This design was run with a modified .lib file in place of the original IHP SG13G2 PDK's. Gate delays, capacitances and power were changed (see the excerpt below), so these are not the results of the original IHP SG13G2. The PDK's .lef, .gds and wire RC files are unchanged.

$ cat src/rtl/alpu_cache_pkg.sv
// Shared types and helpers for the alpu result cache.
// Entry geometry defaults match the alpu's REG_WIDTH and tag width.
package alpu_cache_pkg;

    localparam int ALPU_REG_WIDTH   = 4;
    localparam int ALPU_TAG_WIDTH   = 5;
    localparam int ALPU_NUM_ENTRIES = 4;
    localparam int ALPU_IDX_WIDTH   = $clog2(ALPU_NUM_ENTRIES);

    typedef struct packed {
        logic                      valid;
        logic [ALPU_TAG_WIDTH-1:0] tag;
        logic [ALPU_REG_WIDTH-1:0] data;
        logic                      cout;
    } alpu_cache_entry_t;

    function automatic logic [ALPU_IDX_WIDTH-1:0] onehot_to_idx(
        input logic [ALPU_NUM_ENTRIES-1:0] oh
    );
        logic [ALPU_IDX_WIDTH-1:0] idx;
        idx = '0;
        for (int i = 0; i < ALPU_NUM_ENTRIES; i++) begin
            if (oh[i]) idx = idx | ALPU_IDX_WIDTH'(i);
        end
        return idx;
    endfunction

    function automatic logic [ALPU_IDX_WIDTH-1:0] first_free_idx(
        input logic [ALPU_NUM_ENTRIES-1:0] valid
    );
        logic [ALPU_IDX_WIDTH-1:0] idx;
        idx = '0;
        for (int i = ALPU_NUM_ENTRIES - 1; i >= 0; i--) begin
            if (!valid[i]) idx = ALPU_IDX_WIDTH'(i);
        end
        return idx;
    endfunction

endpackage

$ cat src/rtl/alpu_cache_match.sv
// Combinational tag compare across all cache entries.
// Produces a one-hot hit vector and an any-hit flag.
module alpu_cache_match #(
    parameter int NUM_ENTRIES = 4,
    parameter int TAG_WIDTH   = 5
) (
    input  logic [NUM_ENTRIES-1:0]                valid_i,
    input  logic [NUM_ENTRIES-1:0][TAG_WIDTH-1:0] tags_i,
    input  logic [TAG_WIDTH-1:0]                  tag_i,
    output logic [NUM_ENTRIES-1:0]                hit_o,
    output logic                                  any_o
);

    always_comb begin
        hit_o = '0;
        for (int i = 0; i < NUM_ENTRIES; i++) begin
            hit_o[i] = valid_i[i] && (tags_i[i] == tag_i);
        end
    end

    assign any_o = |hit_o;

endmodule

$ cat src/rtl/alpu_cache.sv
// Fully-associative result cache beside the alpu: one write port,
// two registered read ports with same-cycle write bypass.
module alpu_cache
    import alpu_cache_pkg::*;
#(
    parameter int REG_WIDTH   = ALPU_REG_WIDTH,
    parameter int TAG_WIDTH   = ALPU_TAG_WIDTH,
    parameter int NUM_ENTRIES = ALPU_NUM_ENTRIES
) (
    input  logic                 clk,
    input  logic                 reset,
    input  logic                 wr_valid_i,
    output logic                 wr_ready_o,
    input  logic [TAG_WIDTH-1:0] wr_tag_i,
    input  logic [REG_WIDTH-1:0] wr_data_i,
    input  logic                 wr_cout_i,
    input  logic                 rd_a_valid_i,
    input  logic [TAG_WIDTH-1:0] rd_a_tag_i,
    output logic                 rd_a_hit_o,
    output logic [REG_WIDTH-1:0] rd_a_data_o,
    output logic                 rd_a_cout_o,
    input  logic                 rd_b_valid_i,
    input  logic [TAG_WIDTH-1:0] rd_b_tag_i,
    output logic                 rd_b_hit_o,
    output logic [REG_WIDTH-1:0] rd_b_data_o,
    output logic                 rd_b_cout_o,
    input  logic                 inval_valid_i,
    input  logic [TAG_WIDTH-1:0] inval_tag_i,
    input  logic                 flush_i
);

    localparam int IW = ALPU_IDX_WIDTH;

    alpu_cache_entry_t ent_q [NUM_ENTRIES];
    alpu_cache_entry_t ent_d [NUM_ENTRIES];
    logic [IW-1:0]     victim_q, victim_d;

    logic                 a_hit_q, a_hit_d, a_cout_q, a_cout_d;
    logic                 b_hit_q, b_hit_d, b_cout_q, b_cout_d;
    logic [REG_WIDTH-1:0] a_data_q, a_data_d, b_data_q, b_data_d;

    logic [NUM_ENTRIES-1:0]                vld;
    logic [NUM_ENTRIES-1:0][TAG_WIDTH-1:0] tags;
    logic [NUM_ENTRIES-1:0] w_hit, a_hit, b_hit;
    logic                   w_any, a_any, b_any;
    logic                   wr_acc, a_byp, b_byp;
    logic [IW-1:0]          wr_idx;

    always_comb begin
        vld  = '0;
        tags = '0;
        for (int i = 0; i < NUM_ENTRIES; i++) begin
            vld[i]  = ent_q[i].valid;
            tags[i] = ent_q[i].tag;
        end
    end

    alpu_cache_match #(.NUM_ENTRIES(NUM_ENTRIES), .TAG_WIDTH(TAG_WIDTH)) u_match_w (
        .valid_i(vld), .tags_i(tags), .tag_i(wr_tag_i),
        .hit_o(w_hit), .any_o(w_any)
    );

    alpu_cache_match #(.NUM_ENTRIES(NUM_ENTRIES), .TAG_WIDTH(TAG_WIDTH)) u_match_a (
        .valid_i(vld), .tags_i(tags), .tag_i(rd_a_tag_i),
        .hit_o(a_hit), .any_o(a_any)
    );

    alpu_cache_match #(.NUM_ENTRIES(NUM_ENTRIES), .TAG_WIDTH(TAG_WIDTH)) u_match_b (
        .valid_i(vld), .tags_i(tags), .tag_i(rd_b_tag_i),
        .hit_o(b_hit), .any_o(b_any)
    );

    assign wr_ready_o = !reset && !flush_i;
    assign wr_acc     = wr_valid_i && wr_ready_o;
    assign a_byp      = wr_acc && (rd_a_tag_i == wr_tag_i);
    assign b_byp      = wr_acc && (rd_b_tag_i == wr_tag_i);

    // Invalidate is applied before the write so a same-tag write wins.
    always_comb begin
        ent_d    = ent_q;
        victim_d = victim_q;
        wr_idx   = '0;
        if (flush_i) begin
            for (int i = 0; i < NUM_ENTRIES; i++) ent_d[i].valid = 1'b0;
            victim_d = '0;
        end else begin
            if (inval_valid_i) begin
                for (int i = 0; i < NUM_ENTRIES; i++) begin
                    if (vld[i] && tags[i] == inval_tag_i) ent_d[i].valid = 1'b0;
                end
            end
            if (wr_acc) begin
                if (w_any) begin
                    wr_idx = onehot_to_idx(w_hit);
                end else if (!(&vld)) begin
                    wr_idx = first_free_idx(vld);
                end else begin
                    wr_idx   = victim_q;
                    victim_d = victim_q + IW'(1);
                end
                ent_d[wr_idx] = '{1'b1, wr_tag_i, wr_data_i, wr_cout_i};
            end
        end
    end

    always_comb begin
        a_hit_d  = rd_a_valid_i && (a_byp || a_any);
        a_data_d = '0;
        a_cout_d = 1'b0;
        if (rd_a_valid_i && a_byp) begin
            a_data_d = wr_data_i;
            a_cout_d = wr_cout_i;
        end else if (rd_a_valid_i && a_any) begin
            a_data_d = ent_q[onehot_to_idx(a_hit)].data;
            a_cout_d = ent_q[onehot_to_idx(a_hit)].cout;
        end
    end

    always_comb begin
        b_hit_d  = rd_b_valid_i && (b_byp || b_any);
        b_data_d = '0;
        b_cout_d = 1'b0;
        if (rd_b_valid_i && b_byp) begin
            b_data_d = wr_data_i;
            b_cout_d = wr_cout_i;
        end else if (rd_b_valid_i && b_any) begin
            b_data_d = ent_q[onehot_to_idx(b_hit)].data;
            b_cout_d = ent_q[onehot_to_idx(b_hit)].cout;
        end
    end

    always_ff @(posedge clk or posedge reset) begin
        if (reset) begin
            for (int i = 0; i < NUM_ENTRIES; i++) ent_q[i] <= '0;
            victim_q <= '0;
            a_hit_q  <= 1'b0;
            a_data_q <= '0;
            a_cout_q <= 1'b0;
            b_hit_q  <= 1'b0;
            b_data_q <= '0;
            b_cout_q <= 1'b0;
        end else begin
            for (int i = 0; i < NUM_ENTRIES; i++) ent_q[i] <= ent_d[i];
            victim_q <= victim_d;
            a_hit_q  <= a_hit_d;
            a_data_q <= a_data_d;
            a_cout_q <= a_cout_d;
            b_hit_q  <= b_hit_d;
            b_data_q <= b_data_d;
            b_cout_q <= b_cout_d;
        end
    end

    assign rd_a_hit_o  = a_hit_q;
    assign rd_a_data_o = a_data_q;
    assign rd_a_cout_o = a_cout_q;
    assign rd_b_hit_o  = b_hit_q;
    assign rd_b_data_o = b_data_q;
    assign rd_b_cout_o = b_cout_q;

`ifndef SYNTHESIS
    logic dup_w;
    always_comb begin
        dup_w = 1'b0;
        for (int i = 0; i < NUM_ENTRIES; i++) begin
            for (int j = i + 1; j < NUM_ENTRIES; j++) begin
                if (vld[i] && vld[j] && tags[i] == tags[j]) dup_w = 1'b1;
            end
        end
    end

    a_one_entry_per_tag: assert property (@(posedge clk) disable iff (reset) !dup_w);
`endif

endmodule

$ cat config.mk
export PLATFORM = ihp-sg13g2
export DESIGN_NAME = alpu_cache
export DESIGN_NICKNAME = d
export VERILOG_FILES = /design/src/rtl/alpu_cache_pkg.sv /design/src/rtl/alpu_cache_match.sv /design/src/rtl/alpu_cache.sv
export SDC_FILE = /design/constraint.sdc
export NUM_CORES = 1
export LEC_CHECK = 0
export ABC_AREA = 0
export ABC_CLOCK_PERIOD_IN_PS = 1700
export BUFFER_PORTS_ARGS = -buffer_cell sg13g2_buf_1
export CAP_MARGIN = 20
export CORE_ASPECT_RATIO = 1.5
export CORE_UTILIZATION = 29
export DETAILED_ROUTE_END_ITERATION = 8
export GPL_TIMING_DRIVEN = 0
export LIB_FILES = /design/modified/sg13g2_stdcell_typ_1p20V_25C.lib
export PLACE_DENSITY = 0.43
export SYNTH_ARGS = -nofsm -noshare
export SYNTH_HDL_FRONTEND = slang
export SYNTH_HIERARCHICAL = 1
export SYNTH_SLANG_ARGS = --single-unit
$ cat constraint.sdc
create_clock -name clk -period 1.7 [get_ports clk]
set_input_delay 0.34 -clock clk [delete_from_list [all_inputs] [get_ports clk]]
set_output_delay 0.34 -clock clk [all_outputs]
set_load 0.02 [all_outputs]
$ cat ihp-sg13g2_excerpts/config.mk
# From ihp-sg13g2/config.mk (excerpt)
# A value set with ?= is a default, which the design's own settings replace.
export DONT_USE_CELLS += \
sg13g2_lgcp_1 \
sg13g2_sighold \
sg13g2_slgcp_1 \
sg13g2_dfrbp_2
export MIN_ROUTING_LAYER    ?= Metal2
export MAX_ROUTING_LAYER    ?= Metal5
$ cat ihp-sg13g2_excerpts/tech.lef
# From ihp-sg13g2/lef/sg13g2_tech.lef (excerpt)
LAYER Metal1
  TYPE ROUTING ;
  DIRECTION HORIZONTAL ;
  PITCH 0.42 ;
  WIDTH 0.16 ;
END Metal1
LAYER Metal2
  TYPE ROUTING ;
  DIRECTION VERTICAL ;
  PITCH 0.48 ;
  WIDTH 0.20 ;
END Metal2
LAYER Metal3
  TYPE ROUTING ;
  DIRECTION HORIZONTAL ;
  PITCH 0.42 ;
  WIDTH 0.20 ;
END Metal3
LAYER Metal4
  TYPE ROUTING ;
  DIRECTION VERTICAL ;
  PITCH 0.48 ;
  WIDTH 0.20 ;
END Metal4
LAYER Metal5
  TYPE ROUTING ;
  DIRECTION HORIZONTAL ;
  PITCH 0.42 ;
  WIDTH 0.20 ;
END Metal5
# From ihp-sg13g2/lef/sg13g2_stdcell.lef (excerpt)
SITE CoreSite
  CLASS CORE ;
  SIZE 0.48 BY 3.78 ;
END CoreSite
$ cat ihp-sg13g2_excerpts/setRC.tcl
# From ihp-sg13g2/setRC.tcl (excerpt)
# Resistance in kohm and capacitance in pF, per um of wire. Final timing uses extracted values instead.
set_layer_rc -layer Metal2 -resistance 2.53519E-03 -capacitance 1.69121E-04
set_layer_rc -layer Metal3 -resistance 1.54329E-03 -capacitance 1.82832E-04
set_layer_rc -layer Metal4 -resistance 6.31424E-04 -capacitance 1.66454E-04
set_layer_rc -layer Metal5 -resistance 6.84051E-04 -capacitance 8.57431E-05
set_wire_rc -signal -resistance 2.07259E-03 -capacitance 1.73072E-04
set_wire_rc -clock -resistance 2.48603E-03 -capacitance 1.44812E-04
$ cat ihp-sg13g2_excerpts/modified/cells.lib
/* Modified .lib (not the original IHP SG13G2 values) */
/* Excerpt of the modified library that the flow read. Cells: for some kinds of gate, the type with
   the most total area after synthesis (run 1). It also covers part of the worst setup path after
   layout (run 1). Delay tables are given for some arcs of that path, cut to the rows and columns
   near its slews and loads. Of an arc's conditions, only those that set its delay on the path are
   kept. Further tables are examples, with their first few index points only. Other cells,
   attributes and tables are omitted. */
/* /design/modified/sg13g2_stdcell_typ_1p20V_25C.lib (modified) */
library (sg13g2_stdcell_typ_1p20V_25C) {
  delay_model : table_lookup;
  capacitive_load_unit (1,pf);
  leakage_power_unit : "1pW";
  time_unit : "1ns";
  voltage_unit : "1V";
  nom_voltage : 1.2;
  power_lut_template (POWER_7x7ds1) {
    variable_1 : input_transition_time;
    variable_2 : total_output_net_capacitance;
  }
  lu_table_template (TIMING_DELAY_7x7ds1) {
    variable_1 : input_net_transition;
    variable_2 : total_output_net_capacitance;
  }
  power_lut_template (passive_POWER_7x1ds1) {
    variable_1 : input_transition_time;
  }
  cell (sg13g2_a221oi_1) {
    area : 14.5152;
    cell_leakage_power : 195.741;
    pin (Y) {
      direction : "output";
      function : "!((A1*A2)+(B1*B2)+C1)";
      max_capacitance : 0.3;
      timing () {
        related_pin : "A1";
        timing_sense : negative_unate;
        timing_type : combinational;
        cell_rise (TIMING_DELAY_7x7ds1) {
          index_1 ("0.0186, 0.0966, 0.174");
          index_2 ("0.001, 0.0234");
          values ( \
            "0.0608703, 0.175189", \
            "0.0770281, 0.192546", \
            "0.0882423, 0.205629" \
          );
        }
      }
    }
    pin (A1) {
      direction : "input";
      capacitance : 0.00323354;
    }
    pin (A2) {
      direction : "input";
      capacitance : 0.00327269;
    }
    pin (B1) {
      direction : "input";
      capacitance : 0.00318774;
    }
    pin (B2) {
      direction : "input";
      capacitance : 0.00329244;
    }
    pin (C1) {
      direction : "input";
      capacitance : 0.00311293;
    }
  }
  cell (sg13g2_and3_1) {
    area : 12.7008;
    cell_leakage_power : 164.261;
    pin (X) {
      direction : "output";
      function : "(A*B*C)";
      max_capacitance : 0.3;
      timing () {
        related_pin : "B";
        timing_sense : positive_unate;
        timing_type : combinational;
        cell_rise (TIMING_DELAY_7x7ds1) {
          index_1 ("0.0966, 0.174, 0.3294");
          index_2 ("0.001, 0.0234, 0.039");
          values ( \
            "0.0700817, 0.111223, 0.13506", \
            "0.0823802, 0.124421, 0.148311", \
            "0.100725, 0.144446, 0.168282" \
          );
        }
      }
    }
    pin (A) {
      direction : "input";
      capacitance : 0.00240893;
    }
    pin (B) {
      direction : "input";
      capacitance : 0.00238869;
    }
    pin (C) {
      direction : "input";
      capacitance : 0.00239636;
    }
  }
  cell (sg13g2_buf_4) {
    area : 14.5152;
    cell_leakage_power : 320.486;
    pin (X) {
      direction : "output";
      function : "A";
      max_capacitance : 1.2;
      timing () {
        related_pin : "A";
        timing_sense : positive_unate;
        timing_type : combinational;
        cell_fall (TIMING_DELAY_7x7ds1) {
          index_1 ("0.0186, 0.0966, 0.174, 0.3294");
          index_2 ("0.001, 0.0936");
          values ( \
            "0.046209, 0.093718", \
            "0.0738854, 0.122141", \
            "0.0921485, 0.141948", \
            "0.118137, 0.17152" \
          );
        }
      }
    }
    pin (A) {
      direction : "input";
      capacitance : 0.00407237;
    }
  }
  cell (sg13g2_dfrbpq_1) {
    area : 48.9888;
    cell_leakage_power : 551.357;
    pin (Q) {
      direction : "output";
      function : "IQ";
      max_capacitance : 0.3;
      timing () {
        related_pin : "CLK";
        timing_sense : non_unate;
        timing_type : rising_edge;
        cell_rise (TIMING_DELAY_7x7ds1) {
          index_1 ("0.0186, 0.0966");
          index_2 ("0.001, 0.0234, 0.039");
          values ( \
            "0.12036, 0.170598, 0.203951", \
            "0.14929, 0.199971, 0.233413" \
          );
        }
      }
    }
    pin (CLK) {
      direction : "input";
      capacitance : 0.00312974;
      internal_power () {
        rise_power (passive_POWER_7x1ds1) {
          index_1 ("0.0186, 0.0966, 0.174");
          values ( \
            "0.0164597, 0.0158841, 0.0159235" \
          );
        }
      }
    }
    pin (D) {
      direction : "input";
      capacitance : 0.00160417;
    }
    pin (RESET_B) {
      direction : "input";
      capacitance : 0.00574793;
    }
    ff (IQ,IQN) {
      clear : "RESET_B'";
      clocked_on : "CLK";
      next_state : "D";
    }
  }
  cell (sg13g2_inv_1) {
    area : 5.4432;
    cell_leakage_power : 97.0249;
    pin (Y) {
      direction : "output";
      function : "!(A)";
      max_capacitance : 0.3;
      timing () {
        related_pin : "A";
        timing_sense : negative_unate;
        timing_type : combinational;
        cell_rise (TIMING_DELAY_7x7ds1) {
          index_1 ("0.0186, 0.0966");
          index_2 ("0.001, 0.0234");
          values ( \
            "0.01748, 0.0721624", \
            "0.0338584, 0.108272" \
          );
        }
      }
    }
    pin (A) {
      direction : "input";
      capacitance : 0.00332624;
    }
  }
  cell (sg13g2_mux2_1) {
    area : 18.144;
    cell_leakage_power : 310.387;
    pin (X) {
      direction : "output";
      function : "(!S*A0)+(S*A1)";
      max_capacitance : 0.3;
      timing () {
        related_pin : "S";
        timing_sense : negative_unate;
        timing_type : combinational;
        when : "(A0 * !A1)";
        cell_rise (TIMING_DELAY_7x7ds1) {
          index_1 ("0.0186, 0.0966, 0.174");
          index_2 ("0.001, 0.0234");
          values ( \
            "0.0947608, 0.151539", \
            "0.122068, 0.178931", \
            "0.13905, 0.195892" \
          );
        }
      }
      internal_power () {
        related_pin : "S";
        rise_power (POWER_7x7ds1) {
          index_1 ("0.0186, 0.0966");
          index_2 ("0.001, 0.0234");
          values ( \
            "0.00925831, 0.00964652", \
            "0.00916514, 0.00953366" \
          );
        }
      }
    }
    pin (A0) {
      direction : "input";
      capacitance : 0.00219663;
    }
    pin (A1) {
      direction : "input";
      capacitance : 0.00227884;
    }
    pin (S) {
      direction : "input";
      capacitance : 0.00398974;
    }
  }
  cell (sg13g2_nand2b_1) {
    area : 9.072;
    cell_leakage_power : 118.329;
    pin (Y) {
      direction : "output";
      function : "!(!A_N*B)";
      max_capacitance : 0.3;
    }
    pin (A_N) {
      direction : "input";
      capacitance : 0.00266819;
    }
    pin (B) {
      direction : "input";
      capacitance : 0.00360019;
    }
  }
  cell (sg13g2_nand2b_2) {
    area : 14.5152;
    pin (Y) {
      direction : "output";
      function : "!(!A_N*B)";
      max_capacitance : 0.6;
      timing () {
        related_pin : "A_N";
        timing_sense : positive_unate;
        timing_type : combinational;
        cell_rise (TIMING_DELAY_7x7ds1) {
          index_1 ("0.0186, 0.0966, 0.174");
          index_2 ("0.001, 0.0468");
          values ( \
            "0.0665424, 0.133505", \
            "0.105168, 0.172747", \
            "0.131263, 0.199951" \
          );
        }
      }
    }
    pin (A_N) {
      direction : "input";
      capacitance : 0.00261762;
    }
    pin (B) {
      direction : "input";
      capacitance : 0.00668264;
    }
  }
  cell (sg13g2_nor4_1) {
    area : 10.8864;
    cell_leakage_power : 162.612;
    pin (Y) {
      direction : "output";
      function : "!(A+B+C+D)";
      max_capacitance : 0.3;
    }
    pin (A) {
      direction : "input";
      capacitance : 0.00235953;
    }
    pin (B) {
      direction : "input";
      capacitance : 0.00237237;
    }
    pin (C) {
      direction : "input";
      capacitance : 0.00234814;
    }
    pin (D) {
      direction : "input";
      capacitance : 0.00223775;
    }
  }
  cell (sg13g2_nor4_2) {
    area : 21.7728;
    pin (Y) {
      direction : "output";
      function : "!(A+B+C+D)";
      max_capacitance : 0.6;
      timing () {
        related_pin : "A";
        timing_sense : negative_unate;
        timing_type : combinational;
        cell_rise (TIMING_DELAY_7x7ds1) {
          index_1 ("0.0186, 0.0966");
          index_2 ("0.001, 0.0468, 0.078");
          values ( \
            "0.104532, 0.362947, 0.536264", \
            "0.12846, 0.387393, 0.561332" \
          );
        }
      }
    }
    pin (A) {
      direction : "input";
      capacitance : 0.00454952;
    }
    pin (B) {
      direction : "input";
      capacitance : 0.00451656;
    }
    pin (C) {
      direction : "input";
      capacitance : 0.00448093;
    }
    pin (D) {
      direction : "input";
      capacitance : 0.00437184;
    }
  }
  cell (sg13g2_o21ai_1) {
    area : 9.072;
    cell_leakage_power : 165.898;
    pin (Y) {
      direction : "output";
      function : "!((A1+A2)*B1)";
      max_capacitance : 0.3;
      timing () {
        related_pin : "A1";
        timing_sense : negative_unate;
        timing_type : combinational;
        cell_rise (TIMING_DELAY_7x7ds1) {
          index_1 ("0.0186, 0.0966");
          index_2 ("0.001, 0.0234, 0.039");
          values ( \
            "0.0614942, 0.205737, 0.304505", \
            "0.0877204, 0.235549, 0.334578" \
          );
        }
      }
    }
    pin (A1) {
      direction : "input";
      capacitance : 0.00293325;
    }
    pin (A2) {
      direction : "input";
      capacitance : 0.00290632;
    }
    pin (B1) {
      direction : "input";
      capacitance : 0.00279238;
    }
  }
  cell (sg13g2_or4_1) {
    area : 14.5152;
    cell_leakage_power : 182.44;
    pin (X) {
      direction : "output";
      function : "(A+B+C+D)";
      max_capacitance : 0.3;
      timing () {
        related_pin : "A";
        timing_sense : positive_unate;
        timing_type : combinational;
        cell_rise (TIMING_DELAY_7x7ds1) {
          index_1 ("0.0186, 0.0966");
          index_2 ("0.001, 0.0234");
          values ( \
            "0.048636, 0.0987775", \
            "0.0796536, 0.129685" \
          );
        }
      }
    }
    pin (A) {
      direction : "input";
      capacitance : 0.00261373;
    }
    pin (B) {
      direction : "input";
      capacitance : 0.00252212;
    }
    pin (C) {
      direction : "input";
      capacitance : 0.00248903;
    }
    pin (D) {
      direction : "input";
      capacitance : 0.00240611;
    }
  }
  cell (sg13g2_xor2_1) {
    area : 14.5152;
    cell_leakage_power : 179.272;
    pin (X) {
      direction : "output";
      function : "(A^B)";
      max_capacitance : 0.3;
      timing () {
        related_pin : "B";
        timing_sense : non_unate;
        timing_type : combinational;
        cell_fall (TIMING_DELAY_7x7ds1) {
          index_1 ("0.0186, 0.0966");
          index_2 ("0.001, 0.0234");
          values ( \
            "0.0363108, 0.12476", \
            "0.0636237, 0.163801" \
          );
        }
      }
      internal_power () {
        related_pin : "B";
        rise_power (POWER_7x7ds1) {
          index_1 ("0.0186, 0.0966");
          index_2 ("0.001, 0.0234, 0.039");
          values ( \
            "0.008609, 0.00810173, 0.00783948", \
            "0.00776473, 0.00769747, 0.00752803" \
          );
        }
      }
    }
    pin (A) {
      direction : "input";
      capacitance : 0.00488348;
    }
    pin (B) {
      direction : "input";
      capacitance : 0.00436527;
    }
  }
}
# results with the modified .lib
== The excerpt's cells in the synthesized netlist (run 1) ==
Instances and area
  dfrbpq_1: number 58, total area 2841.4 um^2
  mux2_1: number 50, total area 907.2 um^2
  xor2_1: number 62, total area 899.9 um^2
  o21ai_1: number 29, total area 263.1 um^2
  a221oi_1: number 13, total area 188.7 um^2
  nand2b_1: number 20, total area 181.4 um^2
  nor4_1: number 16, total area 174.2 um^2
  and3_1: number 13, total area 165.1 um^2
  or4_1: number 5, total area 72.6 um^2
  buf_4: number 3, total area 43.5 um^2
  inv_1: number 5, total area 27.2 um^2
  types not in the excerpt (15): number 87, total area 943.5 um^2
  total: number 361, total area 6707.8 um^2

== Slew, load and delay along the final worst setup path (run 1) ==
Loads are pin plus wire capacitance. Wire resistance can move a delay away from a plain table lookup.
Start of the path
  path kind: input to register
  input arrival: 0.3400 ns
Arcs
  buf_1: pins A to X, transitions rise to rise, input wire delay 0.0001 ns, input transition 0.0002 ns, output load 0.0361 pF, arc delay 0.1050 ns
  buf_4: pins A to X, transitions rise to rise, input wire delay 0.0001 ns, input transition 0.1127 ns, output load 0.0571 pF, arc delay 0.1214 ns
  xor2_1: pins B to X, transitions rise to fall, input wire delay 0.0026 ns, input transition 0.0546 ns, output load 0.0066 pF, arc delay 0.0721 ns
  nor4_2: pins A to Y, transitions fall to rise, input wire delay 0.0001 ns, input transition 0.0639 ns, output load 0.0125 pF, arc delay 0.1832 ns
  and3_1: pins B to X, transitions rise to rise, input wire delay 0.0002 ns, input transition 0.1525 ns, output load 0.0075 pF, arc delay 0.0912 ns
  or4_1: pins A to X, transitions rise to rise, input wire delay 0.0000 ns, input transition 0.0269 ns, output load 0.0160 pF, arc delay 0.0854 ns
  nand3b_1: pins A_N to Y, transitions rise to rise, input wire delay 0.0002 ns, input transition 0.0544 ns, output load 0.0080 pF, arc delay 0.0886 ns
  nand2b_2: pins A_N to Y, transitions rise to rise, input wire delay 0.0001 ns, input transition 0.0648 ns, output load 0.0133 pF, arc delay 0.1075 ns
  nand4_1: pins C to Y, transitions rise to fall, input wire delay 0.0001 ns, input transition 0.0558 ns, output load 0.0103 pF, arc delay 0.1630 ns
  buf_4: pins A to X, transitions fall to fall, input wire delay 0.0001 ns, input transition 0.1569 ns, output load 0.0415 pF, arc delay 0.1092 ns
  buf_2: pins A to X, transitions fall to fall, input wire delay 0.0001 ns, input transition 0.0362 ns, output load 0.0774 pF, arc delay 0.1217 ns
  mux2_1: pins S to X, transitions fall to rise, input wire delay 0.0006 ns, input transition 0.0936 ns, output load 0.0058 pF, arc delay 0.1332 ns
End of the path
  arrival: 1.7259 ns
  required time: 1.8248 ns
  path slack: 0.0989 ns

# results with the modified .lib
==> results by stage, run 1 <==
Status:
- The flow ran to the end, but the final reports show violations.
- The final reports fail on fanout limit.

Global route:
- The via count of the first global-routing pass is approximately 3200.
- Summed over all layers, the global routing overflow is 0.
- The initial antenna violation count is 0.
- The largest net degree at the start of global routing is 17.
- The first global-routing pass estimated 24.7 mm of wire.
- For this run, the total global-route usage over all layers was measured as 6.68%.

Pwr:
- In this run the static leakage power is 1140 nW.
- After layout, the design draws a total of between 0.005 and 0.006 W.
- Across the VDD grid, the largest voltage drop is between 20 and 25 mV.
- In this run the power density over the cells is 713 mW/mm^2.

Finish:
- The antenna diode count is 0.
- The area growth from synthesis to layout is 19.7%.
- Of the cells placed in the final design, the portion with a size suffix greater than 1 is 7.98%.
- The net count of the finished layout is 479.
- The count of fill cells added during filler insertion is 1440.

Floorplanning:
- The die covers about 0.035 sq mm.
- The die outline width is ~160 um.
- The placeable core region is 0.0225 sq mm.
- In this run the vertical extent of the chip is 221 um.
- Across the placement rows, the number of tap cells is 0.
- The effective utilization at floorplan is between 20% and 30%.
- The number of core rows is 48.
- The number of ports placed on the die boundary is 45.

STA:
- The final hold violation count is 0.
- For this run, the top clock speed supported by timing is 625 MHz.
- In the finished design, the share of the clock period the worst path needs comes to between 90% and 100%.
- Across all setup checks in the final design, the least slack found is 0.0989 ns.
- Setup repair after global routing could not meet its margin everywhere.
- The setup clock skew after layout is 0.00944 ns.
- Setup total negative slack on the finished layout was measured at 0 ns.
- The total of endpoints with negative setup slack in the final report is 0.
- For the pin with the worst max-slew slack, the measured transition is 0.271 ns.
- The worst max-slew margin expressed relative to the limit is between 80 and 90%.
- The number of max-fanout violations in the final report is 1.
- The clock period minus final worst setup slack is 1.60 ns.
- The number of pins with negative max-slew slack in the final report was 0.

Synthesis:
- Synthesis handed over a netlist of 361 instances.
- The netlist area before placement is 0.00671 sq mm.
- The dominant register cell in the synthesized netlist is dfrbpq_1.
- A synthesized cell averages 18.6 sq um.
- In this run, distinct cell masters in the synthesized netlist total 26.
- The register bit total from synthesis is 58.
- Sequential cells were found to cover 42.4% of the synthesized design area.
- Yosys printed 6 warnings.
- Counting every net in the synthesized netlist gives between 300 and 400.

Clock tree:
- Clock-pin slew was measured on the worst setup and hold paths at 0.02 ns.
- Clock tree synthesis selected as its root buffer the cell buf_8.
- After clock tree synthesis, the flow added hold-fix buffers numbering 0.
- The source-to-sink clock delay at the later pin of the worst-skew pair is 0.22 ns.
- The clock net in this run drives a total of a little under 60 sinks.
- The number of clock buffers inserted by TritonCTS is 17.
- The deepest clock path buffer count is 2.
- The CTS H-tree depth is 4.
- TritonCTS built the clock tree.

Setup path:
- The critical path contains buffers and inverters numbering 4 combined.
- The start-to-end type of the worst setup path is in -> reg.
- The worst register-to-register path ends at ent_q[35].
- The slowest stage cell on the critical path is nor4_2.
- The family with the most delay on the worst path is simple AND/OR/NAND/NOR gates.
- The critical path goes through buf_1 > buf_4 > xor2_1 > nor4_2 > and3_1 > or4_1 > nand3b_1 > nand2b_2 > nand4_1 > buf_4 > buf_2 > mux2_1.
- The longest individual stage delay on the worst path is ~0.18 ns.
- For the worst setup path, the data required time is roughly 1.8 ns.
- Counting cells, the worst reg-to-reg path comes to 10.
- In this run the register-to-register setup slack is 0.13 ns.
- The maximum fanout encountered on the critical timing path is 8.
- Counting stages on the worst path, the most repeated cell is buf_4.
- The startpoint identified for the worst register-to-register timing path is ent_q[31].
- The worst setup path is captured at a flip-flop.
- Data on the critical path arrives at its endpoint at 1.73 ns.
- The worst setup path is launched from an input port.

Routing:
- The first routing iteration left 200 violations.
- The via count normalized by instance count is 6.76.
- The routed wire length is 17.0 mm.
- After detailed routing, the number of remaining DRC violations is 0.
- Across all layers, the routed design uses 3048 vias.
- The detail route stage leaves a number of antenna-violating nets equal to 0.
- The number of detailed-route iterations in the first pass is 4.
- Dividing the detail-routed wire length by the instance count gives 37.7 um.

Hold path:
- The min-delay analysis places its worst path in the category reg -> reg.
- Counting instances, the worst hold path has a depth of 1.
- The worst hold path terminates at ent_q[34].
- The hold path startpoint is ent_q[34].

Place:
- The setup slack at placement is -0.391 ns.
- The placed wire-length estimate is between 10 and 15 mm.
- Routability-driven placement finished with a final weighted congestion of 0.533.
- The number of I/O port buffers is 44.

Flow run:
- The count of maximum capacitance violations is 0.
[through the flow]
step | hold WS [ns] | util, % | instance area (sq um) | instances
after floorplan | 0.232 | - | 6710 | 361
after global placement | 0.246 | 31.3 | 7030 | 405
after detailed placement | 0.252 | 32.0 | 7180 | 426
after CTS | 0.256 | 35.5 | 7980 | 449
after global routing | 0.263 | 35.7 | 8030 | 451
final | 0.255 | 35.7 | 8030 | 451
[power by group]
group / switching, W / total [W] / internal (W)
Clock: 0.000604 / 0.00226 / 0.00165
Sequential: 0.0000996 / 0.00306 / 0.00296
Combinational: 0.000166 / 0.000404 / 0.000237
[worst reg2reg max path, stage by stage, from the launching register on]
cell and delay (ns):
dfrbpq_1 0.19, xor2_1 0.11, nor4_1 0.26, and3_1 0.11, or4_1 0.08, nand3b_1 0.09, nand2b_2 0.11, nand4_1 0.16
buf_4 0.11, buf_2 0.12, mux2_1 0.13
[cell usage after synthesis (6+ instances only)]
master | count | area share, %
xor2_1 | 62 | 13
dfrbpq_1 | 58 | 42
mux2_1 | 50 | 14
o21ai_1 | 29 | 3.9
xnor2_1 | 29 | 6.3
nand2b_1 | 20 | 2.7
nor4_1 | 16 | 2.6
a221oi_1 | 13 | 2.8
and3_1 | 13 | 2.5
nor2_1 | 10 | 1.1
nand3_1 | 8 | 1.1
nand2_1 | 6 | 0.65
nor2b_1 | 6 | 0.81
[per-layer routing]
metal | wire length (um) | vias to the layer above | global-route usage [%]
Metal1 | - | 1514 | -
Metal2 | 9400 | 1476 | 17.7
Metal3 | 7180 | 58 | 9.96
Metal4 | 441 | 0 | 0.0911
Metal5 | 0 | - | 0
[cells by family (layout without fill, tap and decap cells)]
logic type,Yosys count,after routing,share of synthesized area [%]
muxes,51,51,13.8
AOI/OAI and AO/OA,48,48,7.71
xor gates and xnor gates,91,91,19.7
buffers and inverters,17,107,2.11
DFF,58,58,42.4
and+or+nand+nor,96,96,14.3
[flip-flops by register name, summed over array words and instances, names as in the netlist]
name and flops:
ent_q 44, rd_b_hit_o 1, rd_b_data_o 4, rd_a_hit_o 1
rd_b_cout_o 1, rd_a_data_o 4, rd_a_cout_o 1, victim_q 2
[area by class of cell]
| type | instances | area, sq um | share of cell area [%] |
|---|---|---|---|
| multi-input cells | 286 | 3740 | 46.6 |
| flip-flops and latches | 58 | 2840 | 35.4 |
| clock buffers | 17 | 749 | 9.33 |
| repair buffers | 67 | 523 | 6.51 |
| plain buffers | 11 | 107 | 1.33 |
| inverters | 6 | 34.5 | 0.429 |
| clock inverters | 6 | 32.7 | 0.407 |
[placed cells by master, fill, tap and decap left out, types with 2 or more instances in the layout]
cell type  netlist  routed
or4_1            5       5
nor4_1          16      15
buf_4            3       7
a21o_1           3       3
buf_16           0      16
mux2_1          50      50
buf_1            5      64
dfrbpq_1        58      58
inv_1            5      11
nor2_1          10      10
nand4_1          2       2
xor2_1          62      62
nand2b_1        20      19
xnor2_1         29      29
a221oi_1        13      13
and3_1          13      13
and2_1           4       4
a21oi_1          3       3
nor2b_1          6       5
nand2_1          6       6
o21ai_1         29      29
nand3_1          8       8
buf_2            3       7
nand3b_1         3       3
or2_1            3       3
[what timing repair did]
action,4_1_cts,5_1_grt
pin swaps,0,1
setup buffers,0,2
setup endpoints to repair,32,29
resized for setup,7,8
hold endpoints to repair,0,0
[worst max-delay path by stage]
stage / cells past startpoint / to / startpoint / slack (ns)
4_1_cts: 12 / ent_q[13] / wr_tag_i[1] / 0.008
5_1_grt: 12 / ent_q[13] / wr_tag_i[2] / -0.006
6_report: 12 / ent_q[35] / wr_tag_i[2] / 0.1
2_1_floorplan: 1 / ent_q[0] / reset / 0.27
3_5_place_dp: 12 / ent_q[36] / wr_tag_i[2] / -0.39
3_3_place_gp: 2 / rd_a_data_o[2] / reset / -0.17
(Power assumes the default switching activity.)
==> run 2: changes to the inputs <==
Settings changed: CELL_PAD_IN_SITES_DETAIL_PLACEMENT from default to 0, CELL_PAD_IN_SITES_GLOBAL_PLACEMENT from default to 2, PLACE_DENSITY 0.43 to 0.59.
# results with the modified .lib
==> results by stage, run 2 (same netlist as run 1, synthesis figures left out) <==
Finish:
- The number of antenna diodes in the final layout is 0.
- The most common library cell in the layout ignoring fill and taps is buf_1.
- The register with the most flip-flops in the layout has 44 of them.
- Compared with the post-synthesis result, the final layout area differs by 20.1%.
- Cells with a size suffix above 1 make up 8.59% of the layout.
- The library cells used most frequently in the layout, excluding fill and tap cells, are 66 x buf_1, 62 x xor2_1, 54 x dfrbpq_1, 50 x mux2_1.
- The largest register by flop count is ent_q.
- The net count of the finished layout is 482.

Pwr:
- The fraction of power consumed by combinational cells is 7.0%.
- The part of the total power dissipated in sequential elements is between 50 and 60%.
- The clock share of power is 39.1%.
- The total leakage power is 1140 nW.
- The power per cell area is 707 mW/mm^2.
- The net switching power is 0.000837 W.
- The cell-internal power is roughly 0.005 W.
- The worst-case vdd ir drop is 9.39 mV.
- Net switching is 14.7% of the power.

STA:
- The post-route worst hold slack is 0.253 ns.
- The number of max-fanout violations in the final report came to 1.
- The number of pins with negative max-slew slack in the final report is 0.
- Setup violations remaining at the end of the flow were counted as 0.
- The minimum setup slack in the final design is about 0.069 ns.
- Setup repair after global routing could not meet its margin everywhere.
- The clock period minus final worst setup slack is 1.63 ns.
- Between clock sinks in the finished design, the worst skew comes to 0.0235 ns.
- The upper clock frequency limit is 613 MHz.
- The worst max-slew margin expressed relative to the limit is 89.4%.
- At the pin with the least slew margin, the transition time is 0.266 ns.
- After routing, the total negative slack on setup checks comes to 0 ns.
- The final hold violation count was 0.
- Dividing the final minimum period by the clock period gives 95.9%.

Floorplanning:
- The die outline width is roughly 160 um.
- The effective utilization at floorplan is 29.9%.
- The floorplan step set the die height to 221 um.
- The tapcell count is 0.
- The die covers 0.0352 sq mm.
- The placeable core region is 0.0225 sq mm.
- For this design the top-level I/O count stands at 45.
- The number of core rows is 48.

Setup path:
- Among cell families on the critical path, the largest total delay comes from simple AND/OR/NAND/NOR gates.
- The worst reg2reg path startpoint is ent_q[17].
- The buffering stage count on the worst path with inverters included is 5.
- The terminus of the critical flop-to-flop path is ent_q[5].
- The worst setup path is launched from an input port.
- Following the worst setup path forward leads to its endpoint at ent_q[5].
- The cell count along the critical path is 13.
- The largest individual stage delay along the critical path comes from the cell or4_1.
- The maximum fanout encountered on the critical timing path is 8.
- The data arrival at the endpoint of the critical path is 1.75 ns.
- The longest individual stage delay on the worst path is between 0.15 and 0.2 ns.
- The critical path goes through buf_1 > buf_2 > xor2_1 > nor4_1 > and3_1 > or4_1 > nor2b_1 > nand3_1 > buf_1 > a221oi_1 > buf_4 > buf_4 > mux2_1.
- The flop-to-flop setup slack is 0.17 ns.
- The critical path starts at wr_tag_i[2].
- The worst register-to-register path has a depth of 11.
- The worst setup path is of the in -> reg kind.
- The worst endpoint required time is about 1.8 ns.
- The endpoint class of the critical path is a flip-flop.

Global route:
- The via count of the first global-routing pass is between 3000 and 4000.
- In the global route stage, overall resource usage came out at 7.09%.
- The wire length of the first global-routing pass is 26.0 mm.
- The initial antenna violation count is 0.
- Entering global routing, the biggest net connects 17 pins.
- The overall overflow remaining after global route is 0.

Place:
- The placed wire-length estimate is roughly 14 mm.
- OpenSTA, run right after detailed placement, puts the worst setup slack at -0.370 ns.
- The number of I/O port buffers is 44.
- The last weighted congestion value of the routability-driven placer is 0.521.

Clock tree:
- TritonCTS built the clock tree.
- The H-tree was split into 4 levels.
- The number of buffers inserted for hold repair after clock tree synthesis is 0.
- The root buffer cell chosen for the clock tree is buf_8.
- The clock sink total is 58.
- After clock tree synthesis, the clock-pin slew on the worst setup and hold paths is ~0.02 ns.
- In this run the deepest clock path goes through 2 buffers.
- For the worst-skew pair, the clock arrives at the later sink with an insertion delay of 0.23 ns.
- The number of clock buffers inserted by TritonCTS is 17.

Routing:
- The first detailed-routing pass took 4 iterations.
- Summed over all layers, the routed wires come to 17.9 mm.
- The number of nets still failing antenna checks after routing is 0.
- After detailed routing, the number of vias per cell comes to 6.93.
- After detailed routing, the average wire length per cell comes to 39.4 um.
- The detailed router placed ~3100 vias in this run.
- The first-iteration detailed-routing DRC count is 247.
- For this run, design rule violations remaining after detail routing come to 0.

Status:
- The flow ran to the end, but the final reports show violations.
- The checks that failed: fanout limit.

Hold path:
- The tightest min-delay check is of the reg -> reg type.

Flow run:
- The count of maximum capacitance violations is 0.
## run 2: cell count changes in the layout (fill, tap and decap cells not counted)
cell,change
dfrbpq_1,-4
dfrbpq_2,+4
buf_1,+2
buf_4,+1
nor2b_1,+1
nor2b_2,-1
nor4_1,+1
nor4_2,-1
## run 2: power by group through the flow
stage / Combinational [W] / Clock (W) / Sequential, W
3_3_place_gp: 0.000376 / 0 / 0.00309
4_1_cts: 0.000396 / 0.00227 / 0.00307
5_1_grt: 0.000439 / 0.00237 / 0.00308
6_report: 0.000400 / 0.00223 / 0.00307
3_5_place_dp: 0.000391 / 0 / 0.00309
2_1_floorplan: 0.000288 / 0 / 0.00304
## run 2: worst min-delay path by stage
stage,start,endpoint,slack (ns),cells past startpoint
after detailed placement,ent_q[35],ent_q[35],0.25,1
after global placement,ent_q[34],ent_q[34],0.25,1
final,ent_q[37],ent_q[37],0.25,1
after global routing,flush_i,ent_q[43],0.18,2
after CTS,ent_q[35],ent_q[35],0.25,1
after floorplan,ent_q[43],ent_q[43],0.23,2
## run 2: repair_timing
item / 4_1_cts / 5_1_grt
resized for setup: 9 / 10
pin swaps: 0 / 3
setup buffers: 0 / 4
gates cloned: 0 / 0
endpoints found under the setup margin: 31 / 19
## run 2: per-layer routing
layer   global-route usage (%)  vias to the layer above  wire, um
Metal1                       -                     1518         -
Metal5                       0                        -        15
Metal3                    10.3                       96      7550
Metal4                   0.169                        5       929
Metal2                    19.0                     1528      9390
## run 2: layout make-up
class | instances | area [sq um]
buffer | 11 | 112
clock buffer | 17 | 749
clock inverter | 6 | 32.7
fill | 1450 | 14400
inverter | 6 | 34.5
multi-input combinational | 286 | 3730
sequential | 58 | 2850
timing repair buffer | 70 | 546
## run 2: per-stage QoR
step	utilization, %	power (W)	cell area (sq um)	cells
final	35.8	0.00570	8050	454
after CTS	35.5	0.00573	7990	450
after global placement	31.3	0.00347	7030	405
after detailed placement	32.0	0.00348	7190	427
after global routing	35.8	0.00589	8050	454
after floorplan	-	0.00332	6710	361
